File: src/rtl/algo_ncor2a_1r1w_sat.sv
// ============================================================================
// Module   : algo_ncor2a_1r1w_sat
// Purpose  : Multi-channel SRAM-backed counter engine (add/read/set, sat/wrap)
// Revision : 1.0 - initial release
// ============================================================================
`default_nettype none

module algo_ncor2a_1r1w_sat #(
    parameter int WIDTH      = 32,
    parameter int NUMCTPT    = 2,
    parameter int NUMADDR    = 8192,
    parameter int BITADDR    = 13,
    parameter int SRAM_DELAY = 2,
    parameter int SATURATE   = 1
) (
    input  logic                       clk,
    input  logic                       rst,
    input  logic [2*NUMCTPT-1:0]       ct_op,
    input  logic [BITADDR*NUMCTPT-1:0] ct_adr,
    input  logic [WIDTH*NUMCTPT-1:0]   imm,
    output logic [NUMCTPT-1:0]         ct_vld,
    output logic [WIDTH*NUMCTPT-1:0]   ct_dout,
    output logic [NUMCTPT-1:0]         ct_sat,
    output logic [NUMCTPT-1:0]         ct_serr,
    output logic [NUMCTPT-1:0]         ct_derr,
    output logic                       ready,
    output logic [NUMCTPT-1:0]         t1_writeA,
    output logic [BITADDR*NUMCTPT-1:0] t1_addrA,
    output logic [WIDTH*NUMCTPT-1:0]   t1_dinA,
    output logic [NUMCTPT-1:0]         t1_readB,
    output logic [BITADDR*NUMCTPT-1:0] t1_addrB,
    input  logic [WIDTH*NUMCTPT-1:0]   t1_doutB,
    input  logic [NUMCTPT-1:0]         t1_serrB,
    input  logic [NUMCTPT-1:0]         t1_derrB
);

    localparam logic [1:0] ST_IDLE  = 2'd0;
    localparam logic [1:0] ST_SWEEP = 2'd1;
    localparam logic [1:0] ST_READY = 2'd2;

    localparam logic [1:0] OP_ADD = 2'b01;
    localparam logic [1:0] OP_SET = 2'b11;

    localparam logic [BITADDR-1:0] LAST_ADDR = BITADDR'(NUMADDR - 1);

    logic [1:0]         state_q, state_d;
    logic [BITADDR-1:0] ptr_q, ptr_d;
    logic               sweep;

    always_comb begin
        state_d = state_q;
        ptr_d   = ptr_q;
        case (state_q)
            ST_IDLE:  state_d = ST_SWEEP;
            ST_SWEEP: begin
                if (ptr_q == LAST_ADDR) state_d = ST_READY;
                else                    ptr_d   = ptr_q + 1'b1;
            end
            ST_READY: state_d = ST_READY;
            default:  state_d = ST_IDLE;
        endcase
    end

    always_ff @(posedge clk or negedge rst) begin
        if (!rst) begin
            state_q <= ST_IDLE;
            ptr_q   <= '0;
        end else begin
            state_q <= state_d;
            ptr_q   <= ptr_d;
        end
    end

    assign sweep = (state_q == ST_SWEEP);
    assign ready = (state_q == ST_READY);

    for (genvar c = 0; c < NUMCTPT; c++) begin : g_ch
        logic [1:0]         op_in;
        logic [BITADDR-1:0] adr_in;
        logic [WIDTH-1:0]   imm_in;
        logic [WIDTH-1:0]   rdata;

        logic [SRAM_DELAY-1:0][1:0]         pop_q;
        logic [SRAM_DELAY-1:0][BITADDR-1:0] padr_q;
        logic [SRAM_DELAY-1:0][WIDTH-1:0]   pimm_q;

        logic [SRAM_DELAY-1:0]              hv_q;
        logic [SRAM_DELAY-1:0][BITADDR-1:0] hadr_q;
        logic [SRAM_DELAY-1:0][WIDTH-1:0]   hval_q;

        logic [1:0]         cop;
        logic [BITADDR-1:0] cadr;
        logic [WIDTH-1:0]   cimm;
        logic               fwd, serr_c, derr_c, sat_c, cvld, we;
        logic [WIDTH-1:0]   base, res;
        logic [WIDTH+1:0]   sum;

        logic               vld_q, sat_q, serr_q, derr_q;
        logic [WIDTH-1:0]   dout_q;

        assign op_in  = ready ? ct_op[c*2 +: 2] : 2'b00;
        assign adr_in = ct_adr[c*BITADDR +: BITADDR];
        assign imm_in = imm[c*WIDTH +: WIDTH];
        assign rdata  = t1_doutB[c*WIDTH +: WIDTH];

        assign cop  = pop_q[SRAM_DELAY-1];
        assign cadr = padr_q[SRAM_DELAY-1];
        assign cimm = pimm_q[SRAM_DELAY-1];

        always_comb begin
            fwd  = 1'b0;
            base = rdata;
            // Scan oldest to youngest so the most recent matching write-back wins.
            for (int s = SRAM_DELAY - 1; s >= 0; s--) begin
                if (hv_q[s] && (hadr_q[s] == cadr)) begin
                    fwd  = 1'b1;
                    base = hval_q[s];
                end
            end
            serr_c = !fwd && t1_serrB[c];
            derr_c = !fwd && t1_derrB[c];
            sum    = {2'b00, base} + {{2{cimm[WIDTH-1]}}, cimm};
            sat_c  = 1'b0;
            res    = base;
            case (cop)
                OP_ADD: begin
                    if ((SATURATE != 0) && sum[WIDTH+1]) begin
                        res   = '0;
                        sat_c = 1'b1;
                    end else if ((SATURATE != 0) && sum[WIDTH]) begin
                        res   = '1;
                        sat_c = 1'b1;
                    end else begin
                        res   = sum[WIDTH-1:0];
                    end
                end
                OP_SET:  res = cimm;
                default: res = base;
            endcase
            // An uncorrectable fetch scrubs the counter; a set still lands its value.
            if (derr_c) begin
                res   = (cop == OP_SET) ? cimm : '0;
                sat_c = 1'b0;
            end
            cvld = (cop != 2'b00);
            we   = cvld && ((cop == OP_ADD) || (cop == OP_SET) || derr_c);
        end

        always_ff @(posedge clk or negedge rst) begin
            if (!rst) begin
                pop_q  <= '0;
                padr_q <= '0;
                pimm_q <= '0;
                hv_q   <= '0;
                hadr_q <= '0;
                hval_q <= '0;
                vld_q  <= 1'b0;
                dout_q <= '0;
                sat_q  <= 1'b0;
                serr_q <= 1'b0;
                derr_q <= 1'b0;
            end else begin
                pop_q[0]  <= op_in;
                padr_q[0] <= adr_in;
                pimm_q[0] <= imm_in;
                hv_q[0]   <= we;
                hadr_q[0] <= cadr;
                hval_q[0] <= res;
                for (int s = 1; s < SRAM_DELAY; s++) begin
                    pop_q[s]  <= pop_q[s-1];
                    padr_q[s] <= padr_q[s-1];
                    pimm_q[s] <= pimm_q[s-1];
                    hv_q[s]   <= hv_q[s-1];
                    hadr_q[s] <= hadr_q[s-1];
                    hval_q[s] <= hval_q[s-1];
                end
                vld_q <= cvld;
                if (cvld) begin
                    dout_q <= res;
                    sat_q  <= sat_c;
                    serr_q <= serr_c;
                    derr_q <= derr_c;
                end
            end
        end

        assign t1_readB[c]                     = (op_in != 2'b00);
        assign t1_addrB[c*BITADDR +: BITADDR]  = adr_in;
        assign t1_writeA[c]                    = sweep || we;
        assign t1_addrA[c*BITADDR +: BITADDR]  = sweep ? ptr_q : cadr;
        assign t1_dinA[c*WIDTH +: WIDTH]       = sweep ? '0 : res;

        assign ct_vld[c]                 = vld_q;
        assign ct_dout[c*WIDTH +: WIDTH] = dout_q;
        assign ct_sat[c]                 = sat_q;
        assign ct_serr[c]                = serr_q;
        assign ct_derr[c]                = derr_q;
    end

endmodule

`default_nettype wire

File: config.mk
export PLATFORM = asap7
export DESIGN_NAME = algo_ncor2a_1r1w_sat
export DESIGN_NICKNAME = d
export VERILOG_FILES = /design/src/rtl/algo_ncor2a_1r1w_sat.sv
export SDC_FILE = /design/constraint.sdc
export NUM_CORES = 1
export LEC_CHECK = 0
export ABC_AREA = 1
export BUFFER_PORTS_ARGS = -buffer_cell BUFx3_ASAP7_75t_R
export CELL_PAD_IN_SITES_DETAIL_PLACEMENT = 0
export CELL_PAD_IN_SITES_GLOBAL_PLACEMENT = 2
export CORE_AREA = 1.2 1.2 31.7 31.9
export CORNER = TC
export CTS_BUF_LIST = BUFx4_ASAP7_75t_R BUFx8_ASAP7_75t_R
export CTS_CLUSTER_SIZE = 30
export DETAILED_ROUTE_END_ITERATION = 16
export DIE_AREA = 0 0 32.9 33.1
export PLACE_DENSITY_LB_ADDON = 0.1
export SLEW_MARGIN = 10
export SYNTH_ARGS = -nofsm -noshare
export SYNTH_HDL_FRONTEND = slang
export SYNTH_SLANG_ARGS = --single-unit
File: constraint.sdc
# times in ps, capacitances in fF
create_clock -name clk -period 1725 [get_ports clk]
set_input_delay 172.5 -clock clk [delete_from_list [all_inputs] [get_ports clk]]
set_output_delay 172.5 -clock clk [all_outputs]
set_load 5 [all_outputs]
# After elaboration in Yosys (flattened, before gate mapping)
# Cells that the tools add are included.
# word_totals
reg_bits,459
in_bits,164
output_inout_bits,193
elab_cells,108
# op_classes
n_addsub,3
eq_ne,12
n_mux,34
bitwise,1
reduce_logical,24
# ops
cell,n
2-to-1 mux 32 bit,14
case mux 32 bit (2 select lines),2
adder 33 x 32 -> 34 bit,2
== test 13 bit,4
2-to-1 mux 13 bit,2
adder 13 x 1 -> 13 bit (second input constant),1
== test 13 bit (second input constant),1
2-to-1 mux 1 bit,12
logical AND 1 bit,10
nonzero test 2 bit,4
== test 2 x 1 -> 1 bit (second input constant),3
== test 2 bit (second input constant),3
logical OR 1 bit,6
2-to-1 mux 2 bit,3
case mux 2 bit (3 select lines),1
logical NOT 1 bit,2
logical NOT 2 bit,1
inequality test 2 x 1 -> 1 bit (second input constant),1
AND reduction 2 bit,1
inverter 1 bit,1

# Longest topological paths before layout
# Gate-level depths: netlist of run 1.
# depth
ltp_word,10
mapped_depth,25
mapped_depth_nobuf,23

# Worst setup path before layout of run 1
# OpenSTA, ideal clock, no wires.
# synth_path
kind,register -> output
start,"reg g_ch[0].padr_q, in the netlist g_ch[0].cadr[7]"
end,out t1_dinA[10]
arrival_ps,613.6
setup_slack_ps,938.9
stages_incl_launch_ff,23
path_cell_list,DFFASRHQNx1 > INVx2 > OAI22x1 > NOR2x1 > NAND3x1 > INVx1 > NAND2x1 > BUFx3 > BUFx2 > NAND3x1 > NAND2x1 > FAx1 > INVx1 > NOR3x1 > OAI21x1 > OAI21x1 > AOI21x1 > OAI21x1 > XOR2x2 > BUFx4f > NAND2x1 > AOI21x1 > NOR2x1
# synth_between
elab_chain_len,10
word_cells_on_any_way,16
cone_classes,add/sub: 1; eq/ne: 2; mux: 9; reduce/logical: 4
# synth_rtl
item,line,source
start: declaration,84,logic [SRAM_DELAY-1:0][BITADDR-1:0] padr_q;
start signal: indexed assignment,171,padr_q[s] <= padr_q[s-1];
== test 13 bit,115,if (hv_q[s] && (hadr_q[s] == cadr)) begin
logical AND 1 bit,115,
2-to-1 mux 32 bit (2 in a row),115,
adder 33 x 32 -> 34 bit,122,"sum = {2'b00, base} + {{2{cimm[WIDTH-1]}}, cimm};"
2-to-1 mux 32 bit,130,end else if ((SATURATE != 0) && sum[WIDTH]) begin
2-to-1 mux 32 bit,127,if ((SATURATE != 0) && sum[WIDTH+1]) begin
case mux 32 bit (2 select lines),125,case (cop)
2-to-1 mux 32 bit (*),141,if (derr_c) begin
2-to-1 mux 32 bit (*),191,assign t1_dinA[c*WIDTH +: WIDTH] = sweep ? '0 : res;
end: declaration,29,"output logic [WIDTH*NUMCTPT-1:0] t1_dinA,"
# Every way passes the cells marked *; elsewhere a longest branch is shown, timed or not.

# Worst setup path in the final report of run 1
# layout_path
start,"reg g_ch[0].padr_q, in the netlist g_ch[0].cadr[11]"
end,out t1_dinA[31]
# Same word-level chain as after synthesis.

==> run metrics, run 1 <==
gate count of the mapped netlist=2960; Most used DFF post-synth=DFFASRHQNx1; pre-CTS WS=725.8 ps; post-CTS sizing=0; hold depth=1; I/O pins=357; register share of total power=0.372; Clk pin slew, worst setup/hold paths=17 ps; clock skew=10.27 ps; maxcap violations=0; crit-path most repeated cell=OAI21x1; Crit Path Max Fanout=33; Num Clock Sinks=459; vias in the first global route=25768; Clock Path Buffers=3; TritonCTS Buffers=58; antenna-violating nets left=0; fmax=0.9096 GHz; CP delay by family, top=simple AND/OR/NAND/NOR gates; final setup TNS=0 ps; hold_ws=41.52 ps; first-pass GRT wire length=15180 microns; Die Span Y=33.10 microns; Area Overhead vs Synth=17.12%; Post-Syn Area=397.3 sq um; slew of the pin with the lowest slew margin=252.9 ps; via count=27659; DR iter-0 viols=590; TritonCTS clock tree=built; share of post-route cells with drive strength above 1=0.1891; startpoint types=flop; pwr/cell area=1498 mW/mm^2; fillcell total=5106; Final Wtd Congestion=0.5952; Hold Vio Cnt, Final=0; register area=174.0 sq um; Worst Path Required=1553 ps; Final Cycle Share=0.6373; Clock Latency Late Sink=98 ps; cell count along the critical path=22; combinational share of power=0.217; Cell variety after synth=36; Yosys warnings=1; GRT Total Usage=0.1111; average size of a mapped cell=0.1342 sq um; cell area after placement=447.9 sq um; DR pass1 iterations=4; root buffer cell=BUFx8; slowest cell on the critical path=XOR2x2; Diodes inserted=0; endpoint class of the critical path=primary output; Wirelength per Cell=2.506 microns; Seq cells post-synth=459; die width=32.90 microns; largest net degree at the start of global routing=126; final cell count without fillers=4053; final WL=10160 microns; Setup violations, final=0; CP Data Arrival Time=927 ps; RSZ-0062 raised after global routing=no; Cell Int Power=472.1 uW; FFs w/ async S/R, synth=1.000; status=finished, final reports clean; max incr delay on CP=119 ps; row cnt=113; dpl hpwl=7677 microns; CTS Hold Bufs=0; LEAKAGE=323.8 nW; switching power=224.5 uW; worst vdd ir=0.0006350 V; Setup CP Type=reg -> out; total grt overflow=0; post-CTS setup buffer count=0; # nets final=3890; design area=465.3 sq um; port buffer count=356; Cell Count Post-Placement=3944; drt drc=0; relative slew slack=0.2097; core box area=929.2 sq um; Sw Ratio=0.3221; H-tree depth reported by CTS=2; Min-Delay Path Class=reg -> reg; Crit path buffers/inverters=3; Initial Utilization=0.4276; Die ar.=0.001089 sq mm; reg2reg path depth=20; sequential fraction of the synthesis area=0.4379; vias per cell=6.824; clock network fraction of design power=0.411; Slew Limit Fails=0; area occupied by multi-input gates=183.5 sq um; setup slack after layout=625.6 ps; worst-path cell chain=INVx2, NAND2x1, NAND2x1, NOR2x1, NAND2x1, NOR2x2, NAND2x2, NAND2x1, AOI21x1, OAI21x1, FAx1, INVx1, NOR3x1, OAI21x1, OAI21x1, AOI21x1, OAI21x1, XOR2x2, OAI21x1, AOI21x1, NOR2x1, BUFx3; min cycle time layout=1099 ps
## kinds of logic (layout without fill, tap and decap cells)
kind of cell    after synthesis  count (layout)  share of synthesized area
compound gates              677             677                     0.1961
xor+xnor                    166             166                    0.06719
fa+ha+maj                     3               3                   0.001358
buf+inv                     788            1140                     0.1001
flops                       459             459                     0.4379
other cells                   1             459                  0.0001101
simple gates                866             866                     0.1972
## placed cells by master, fill, tap and decap left out, types with 14 or more instances in the layout
| cell type | n |
|---|---|
| AO32x1 | 65 |
| AND2x2 | 28 |
| BUFx4 | 20 |
| NAND2x1 | 319 |
| INVx1 | 644 |
| XOR2x2 | 145 |
| BUFx8 | 73 |
| DFFASRHQNx1 | 459 |
| OR3x1 | 24 |
| AND3x1 | 92 |
| AO21x1 | 58 |
| OA21x2 | 14 |
| NOR2x1 | 368 |
| AOI21x1 | 310 |
| BUFx3 | 369 |
| OAI21x1 | 203 |
| TIEHIx1 | 459 |
| INVx2 | 17 |
| XNOR2x2 | 16 |
## Yosys cell counts, types with 13 or more instances
cell type,count,area (sq um)
INVx1,646,28.26
DFFASRHQNx1,459,174.0
NOR2x1,368,32.19
NAND2x1,319,27.91
AOI21x1,310,36.16
OAI21x1,203,23.68
XOR2x2,145,23.26
BUFx2,102,7.436
AND3x1,92,8.048
AO32x1,65,7.582
AO21x1,58,5.074
AND2x2,28,2.449
OR3x1,24,2.100
XNOR2x2,16,2.566
OA21x2,14,1.429
NAND3x1,13,2.085
OAI22x1,13,1.895
## through the flow
step	utilization	total power, mW
after floorplan	-	0.3826
after global placement	0.4820	0.4145
after detailed placement	0.4820	0.4149
after CTS	0.4993	0.7010
after global routing	0.5008	0.7223
final	0.5008	0.6970
## path summary, 6_finish.rpt
kind                       slack (ps)              start                 end
max                               626   g_ch[0].cadr[11]         t1_dinA[31]
min                                42  g_ch[0].pimm_q[1]     g_ch[0].cimm[1]
max reg2reg                       906   g_ch[0].cadr[11]   g_ch[0].hval_q[5]
min reg2reg                        42  g_ch[0].pimm_q[1]     g_ch[0].cimm[1]
max in group asynchronous        1363                rst    g_ch[1].cimm[16]
min in group asynchronous          98                rst  g_ch[0].dout_q[19]
## layer usage
metal,vias to the layer above,GRT usage,wire length [microns],part of all wire
M5,0,0.02490,328,0.032
M4,294,0.02894,901,0.089
M7,-,0,0,0
M1,10170,-,-,-
M3,1517,0.2188,4831,0.48
M2,15678,0.2727,4097,0.40
M6,0,0,0,0
## worst reg2reg max path, stage delays in order, from the launching register on
cell and delay, ps:
DFFASRHQNx1 90, INVx2 24, NAND2x1 13, NAND2x1 16, NOR2x1 14, NAND2x1 18
NOR2x2 44, NAND2x2 106, NAND2x1 33, AOI21x1 21, OAI21x1 25, FAx1 38
INVx1 30, NOR3x1 25, OAI21x1 16, OAI21x1 26, AOI21x1 24, OAI21x1 20
OA21x2 108, AOI21x1 76, INVx1 27
## registers in the layout, indices dropped and copies added, names as in the netlist
name / flops
g_ch.hval_q: 128
g_ch.cimm: 64
g_ch.dout_q: 64
g_ch.pimm_q: 64
g_ch.hadr_q: 52
g_ch.cadr: 26
g_ch.padr_q: 26
ptr_q: 13
g_ch.cop: 4
g_ch.hv_q: 4
g_ch.pop_q: 4
g_ch.derr_q: 2
g_ch.sat_q: 2
g_ch.serr_q: 2
g_ch.vld_q: 2
state_q: 2
## power by group through the flow
stage	registers (mW)	clock network, mW	logic (mW)
final	0.259	0.286	0.151
after global routing	0.260	0.303	0.160
after CTS	0.259	0.291	0.151
after detailed placement	0.265	0	0.150
after global placement	0.264	0	0.150
after floorplan	0.263	0	0.120
## final cells by class
cell class                      count  share of cell area
Inverter                          657             0.06229
Tap cell                          283             0.01774
Clock inverter                     13            0.002757
Timing Repair Buffer              377             0.07395
Sequential cell                   459              0.3739
Multi-Input combinational cell   1712              0.3943
Tie cell                          459             0.04315
Clock buffer                       93             0.03184
Power figures use the tool's default switching activity.
==> run 2: changes to the inputs <==
ABC_AREA = 0   (was 1)
CORE_AREA = 1.2 1.2 33.9 34.1   (was 1.2 1.2 31.7 31.9)
DIE_AREA = 0 0 35.1 35.3   (was 0 0 32.9 33.1)
clock period = 980 ps   (was 1725 ps; I/O delays follow)
==> run 2 against run 1 <==
Net effect:
- flip-flop and latch count unchanged
- synthesized cell count down 11%
- via count up 5.8%
- first-iteration DRC count up 3.4%
- clock-buffer cell count down 7
- critical endpoint is now t1_dinA[62]
- highest routed layer unchanged
==> run metrics, run 2 <==
worst vdd ir=0.001449 V; Diodes inserted=0; Die ar.=0.001239 sq mm; M4 global-route usage=0.02682; largest family of logic cells by synthesized area=compound AO/OA/AOI/OAI gates; GRT Total Usage=0.1103; antenna-violating nets left=0; clock network fraction of design power=0.410; slew of the pin with the lowest slew margin=268.9 ps; startpoint types=flop; Clk pin slew, worst setup/hold paths=15 ps; dpl hpwl=8554 microns; Post-Syn Area=403.3 sq um; Area Overhead vs Synth=18.85%; Final Cycle Share=0.9665; share of post-route cells with drive strength above 1=0.4201; Num Clock Sinks=459; fmax=1.056 GHz; LEAKAGE=349.0 nW; DR pass1 iterations=4; fillcell total=5495; # nets final=3647; H-tree depth reported by CTS=2; register share of total power=0.376; GR peak layer=M3; Setup violations, final=0; largest cells by area after synthesis=DFFASRHQNx1, OA31x2, OA21x2, INVx1, XNOR2x2; Yosys warnings=1; Clock Latency Late Sink=99 ps; largest net degree at the start of global routing=130; most frequent cell after synthesis=DFFASRHQNx1; final setup TNS=0 ps; Largest Register=g_ch.hval_q; Crit Path Max Fanout=16; combinational share of power=0.214; row cnt=121; Worst Path Required=882 ps; relative slew slack=0.1596; Cell Int Power=810.7 uW; pre-CTS WS=95.14 ps; register area=174.0 sq um; xor/xnor cell area share of the yosys netlist=0.06244; TritonCTS Buffers=57; die width=35.10 microns; total grt overflow=0; RSZ-0062 raised after global routing=no; vias in the first global route=26407; area occupied by multi-input gates=199.3 sq um; pwr/cell area=2468 mW/mm^2; grt M3 use=0.2450; top cell type's share of synthesized area=0.4315; min cycle time layout=947.2 ps; Slew Limit Fails=0; via count=29271; GR M2 Demand/Resource=0.2386; post-synthesis compound-gate area fraction=0.2668; maxcap violations=0; Cell variety after synth=51; status=finished, final reports clean; TritonCTS clock tree=built; max FFs per register=128; crit path from=g_ch[1].cadr[0]; Tot Pwr=1.183 mW; endpoint class of the critical path=primary output; Sw Ratio=0.3142; port buffer count=356; Die Span Y=35.30 microns; Most used DFF post-synth=DFFASRHQNx1; adder-cell share of the synthesized area=0.01858; Wirelength per Cell=3.059 microns; FFs w/ async S/R, synth=1.000; first-pass GRT wire length=16720 microns; core box area=0.001066 sq mm; average size of a mapped cell=0.1536 sq um; I/O pins=357; setup slack after layout=32.84 ps; drt drc=0; sequential fraction of the synthesis area=0.4315; min-delay src=imm[36]; vias per cell=7.647; Min-Delay Path Class=in -> reg; commonest cells after routing, fill and taps aside=DFFASRHQNx1, TIEHIx1, BUFx3, INVx1, OR2x2; Hold Vio Cnt, Final=0; root buffer cell=BUFx8; DR iter-0 viols=610; Seq cells post-synth=459; Initial Utilization=0.3784; launch point of the worst reg-to-reg path=g_ch[1].cadr[4]; Setup CP Type=reg -> out; CP Data Arrival Time=849 ps; simple logic cell fraction of the synthesized area=0.1448; cell taking the most area after synthesis=DFFASRHQNx1; final WL=11710 microns; clock skew=8.956 ps; gate count of the mapped netlist=2625; Final Wtd Congestion=0.5865; switching power=371.6 uW; commonest cells in the netlist=DFFASRHQNx1, INVx1, OR2x2; Clock Path Buffers=3
[run 2: cell types whose count changed after synthesis, moves of 158 or more]
cell / delta
INVx1: -266
OR2x2: +167
AOI21x1: -228
OAI21x1: -158
NAND2x1: -235
NOR2x1: -336
[run 2: power by group through the flow]
stage          Sequential (mW)  Clock (mW)  Combinational, mW
3_3_place_gp             0.454           0              0.242
5_1_grt                  0.446       0.514              0.265
3_5_place_dp             0.454           0              0.241
2_1_floorplan            0.446           0              0.192
4_1_cts                  0.445       0.494              0.249
6_report                 0.444       0.485              0.253
[run 2: cell type report]
class | count | area share
Clock buffer | 86 | 0.02850
Clock inverter | 17 | 0.003620
Inverter | 387 | 0.03559
Multi-Input combinational cell | 1611 | 0.4159
Sequential cell | 459 | 0.3630
Tap cell | 303 | 0.01844
Tie cell | 459 | 0.04189
Timing Repair Buffer | 506 | 0.09306
[run 2: per-stage QoR]
step	cells	util	hold WS (ps)	instance area, sq um
final	3828	0.4498	16.07	479.3
after global routing	3828	0.4498	5.593	479.3
after CTS	3799	0.4462	1.834	475.5
after detailed placement	3604	0.4253	47.09	453.1
after global placement	3604	0.4253	46.72	453.1
after floorplan	3083	-	46.63	423.3
[run 2: worst paths after layout]
path	slack (ps)	end	cells past startpoint
setup / recovery	33	t1_dinA[62]	19
hold / removal	16	g_ch[1].pimm_q[4]	2
setup reg to reg	233	g_ch[1].dout_q[24]	15
hold reg to reg	42	g_ch[1].cimm[26]	1
max in group asynchronous	710	g_ch[1].hval_q[8]	5
min in group asynchronous	20	g_ch[0].dout_q[6]	2
[run 2: cells by family after synthesis]
| logic type | after synthesis |
|---|---|
| AND/OR/NAND/NOR | 634 |
| AO/OA/AOI/OAI | 764 |
| flip-flops | 459 |
| adder cells (fa/ha/maj) | 56 |
| buffers and inverters | 555 |
| XOR/XNOR | 156 |
| other | 1 |
[run 2: what timing repair did]
action	CTS	global route
endpoints found under the setup margin	24	64
hold buffers	90	1
hold endpoints to repair	90	35
cloned	1	0
gates resized for setup	1	9
pin swaps	2	2
setup buffers	1	26
[run 2: critical path, cell delays in order (launching register included)]
cell and delay [ps]:
DFFASRHQNx1 79, XNOR2x2 37, AND4x1 33, AND5x2 57, AND3x1 37, AO31x2 34
NAND2x1 15, FAx1 41, AND5x1 48, AO21x1 20, NOR3x1 19, AO22x1 35
OR5x1 56, AO21x1 34, AO21x1 36, AOI211x1 18, BUFx3 41, AND2x2 35
AOI221x1 25, BUFx3 38
[run 2: metal layers]
metal,routed length [microns],part of all wire
M7,0,0
M6,0,0
M5,399,0.034
M4,877,0.075
M3,6163,0.53
M2,4270,0.36
==> run 3: changes to the inputs <==
CORE_AREA = 1.2 1.2 32.3 32.5   (was 1.2 1.2 33.9 34.1)
DIE_AREA = 0 0 33.5 33.7   (was 0 0 35.1 35.3)
clock period = 890 ps   (was 980 ps; I/O delays follow)
==> run 3 against run 2 <==
Net effect:
- die area decreased by 8.9%
- clock-buffer cell count rose by 3
- sequential share of layout area is 1.0 points lower
- utilization grew 6.2 points
- largest power group unchanged
==> run metrics, run 3 (synthesis results as in run 2) <==
status=finished, final reports clean; min-delay src=ct_adr[8]; via count=30113; LEAKAGE=374.0 nW; Crit Path Max Fanout=32; Final Cycle Share=0.9918; Diodes inserted=0; worst-path cell chain=BUFx3, XOR2x2, OR4x1, OR2x2, BUFx5, OA31x2, OA31x2, XNOR2x2, OR4x1, OR5x1, INVx1, OA211x2, AOI211x1, BUFx6f, OA21x2, OAI22x1, BUFx3; startpoint types=flop; hold_ws=8.608 ps; pre-CTS WS=49.10 ps; final WL=11790 microns; die width=33.50 microns; min cycle time layout=882.7 ps; Slew Limit Fails=0; reg-to-reg endpoint=g_ch[1].dout_q[21]; Setup CP Type=reg -> out; slowest cell on the critical path=DFFASRHQNx1; TritonCTS clock tree=built; DR pass1 iterations=5; fmax=1.133 GHz; CP Data Arrival Time=794 ps; register area=174.0 sq um; Initial Utilization=0.4183; total grt overflow=0; Tot Pwr=1.329 mW; Clock Path Buffers=3; launch point of the worst reg-to-reg path=g_ch[1].cadr[7]; vias in the first global route=27008; H-tree depth reported by CTS=2; Num Clock Sinks=459; maxcap violations=0; slew of the pin with the lowest slew margin=260.9 ps; share of post-route cells with drive strength above 1=0.4458; Wirelength per Cell=2.992 microns; design area=493.3 sq um; Area Overhead vs Synth=22.34%; RSZ-0062 raised after global routing=yes; largest net degree at the start of global routing=113; r2r setup slk=190 ps; dpl hpwl=8339 microns; antenna-violating nets left=0; setup slack after layout=7.254 ps; commonest non-fill, non-tap cell in the layout=BUFx3; Hold Path End=g_ch[0].padr_q[8]; Crit path buffers/inverters=5; endpoint class of the critical path=primary output; Hold Vio Cnt, Final=0; final cell count without fillers=3942; Clock Latency Late Sink=98 ps; drt drc=0; GRT Total Usage=0.1195; root buffer cell=BUFx8; reg2reg path depth=17; Setup violations, final=0; Finished Core Util=0.5117; TritonCTS Buffers=58; worst vdd ir=0.001682 V; row cnt=115; DR iter-0 viols=621; commonest cells after routing, fill and taps aside=BUFx3, DFFASRHQNx1, TIEHIx1, INVx1, OR2x2; max FFs per register=128; vias per cell=7.639; Clk pin slew, worst setup/hold paths=16 ps; core box area=964.1 sq um; pwr/cell area=2694 mW/mm^2; I/O pins=357; port buffer count=356; final setup TNS=0 ps; max incr delay on CP=73 ps; clock skew=8.987 ps; Min-Delay Path Class=in -> reg; cell area after placement=453.6 sq um; Cell Count Post-Placement=3599; Die ar.=0.001129 sq mm; fillcell total=5094; Largest Register=g_ch.hval_q; area occupied by multi-input gates=201.4 sq um; first-pass GRT wire length=16650 microns; Worst Path Required=801 ps; hold depth=2; Final Wtd Congestion=0.6051; relative slew slack=0.1848; CP delay by family, top=compound AO/OA/AOI/OAI gates; Die Span Y=33.70 microns; # nets final=3773
-- run 3: changes by cell type in the layout (fill, tap and decap cells not counted), moves of 4 or more --
cell and change:
BUFx2 +22, AO21x1 -7, BUFx8 +5, AO21x2 +8, BUFx4f +6, NAND2x1 -4
NAND2x2 +4, BUFx6f +19, BUFx3 +64, AO211x2 +4
-- run 3: repair_timing --
item,CTS,global route
gates resized for setup,28,62
pin swaps,13,65
cloned,7,5
setup buffers,48,61
hold endpoints to repair,110,15
endpoints found under the setup margin,64,64
hold buffers,98,15
-- run 3: where the power goes --
| part | total [mW] | leakage (nW) | switching, mW | internal (mW) |
|---|---|---|---|---|
| clock | 0.545 | 20.5 | 0.234 | 0.311 |
| sequential | 0.488 | 77.8 | 0.0212 | 0.467 |
| combinational | 0.296 | 276 | 0.157 | 0.139 |
| total | 1.33 | 374 | 0.412 | 0.916 |
-- run 3: routing by layer --
layer,up-vias,global-route usage,share of wire,routed length (microns)
M6,0,0,0.00017,2
M2,17375,0.2619,0.35,4185
M3,1804,0.2627,0.52,6191
M1,10555,-,-,-
M5,6,0.02807,0.038,443
M4,373,0.02668,0.082,970
M7,-,0,0,0
-- run 3: worst max path at each step --
stage                  end  slack, ps  cells past startpoint             start
4_1_cts        t1_dinA[53]         -1                     17  g_ch[1].cadr[10]
6_report       t1_dinA[54]          7                     17   g_ch[1].cadr[7]
2_1_floorplan  t1_dinA[58]         57                     20   g_ch[1].cadr[7]
3_5_place_dp    t1_dinA[0]         49                     15  g_ch[0].cadr[10]
5_1_grt        t1_dinA[54]        -18                     19   g_ch[1].cadr[7]
3_3_place_gp   t1_dinA[63]         55                     16   g_ch[1].cadr[1]
-- run 3: area by class of cell --
class | count | area share
multi-input cells | 1618 | 0.4083
clock inverters | 18 | 0.003133
inverters | 387 | 0.03458
tie cells | 459 | 0.04070
flip-flops and latches | 459 | 0.3527
well taps | 288 | 0.01702
clock buffers | 89 | 0.02890
repair buffers | 624 | 0.1147
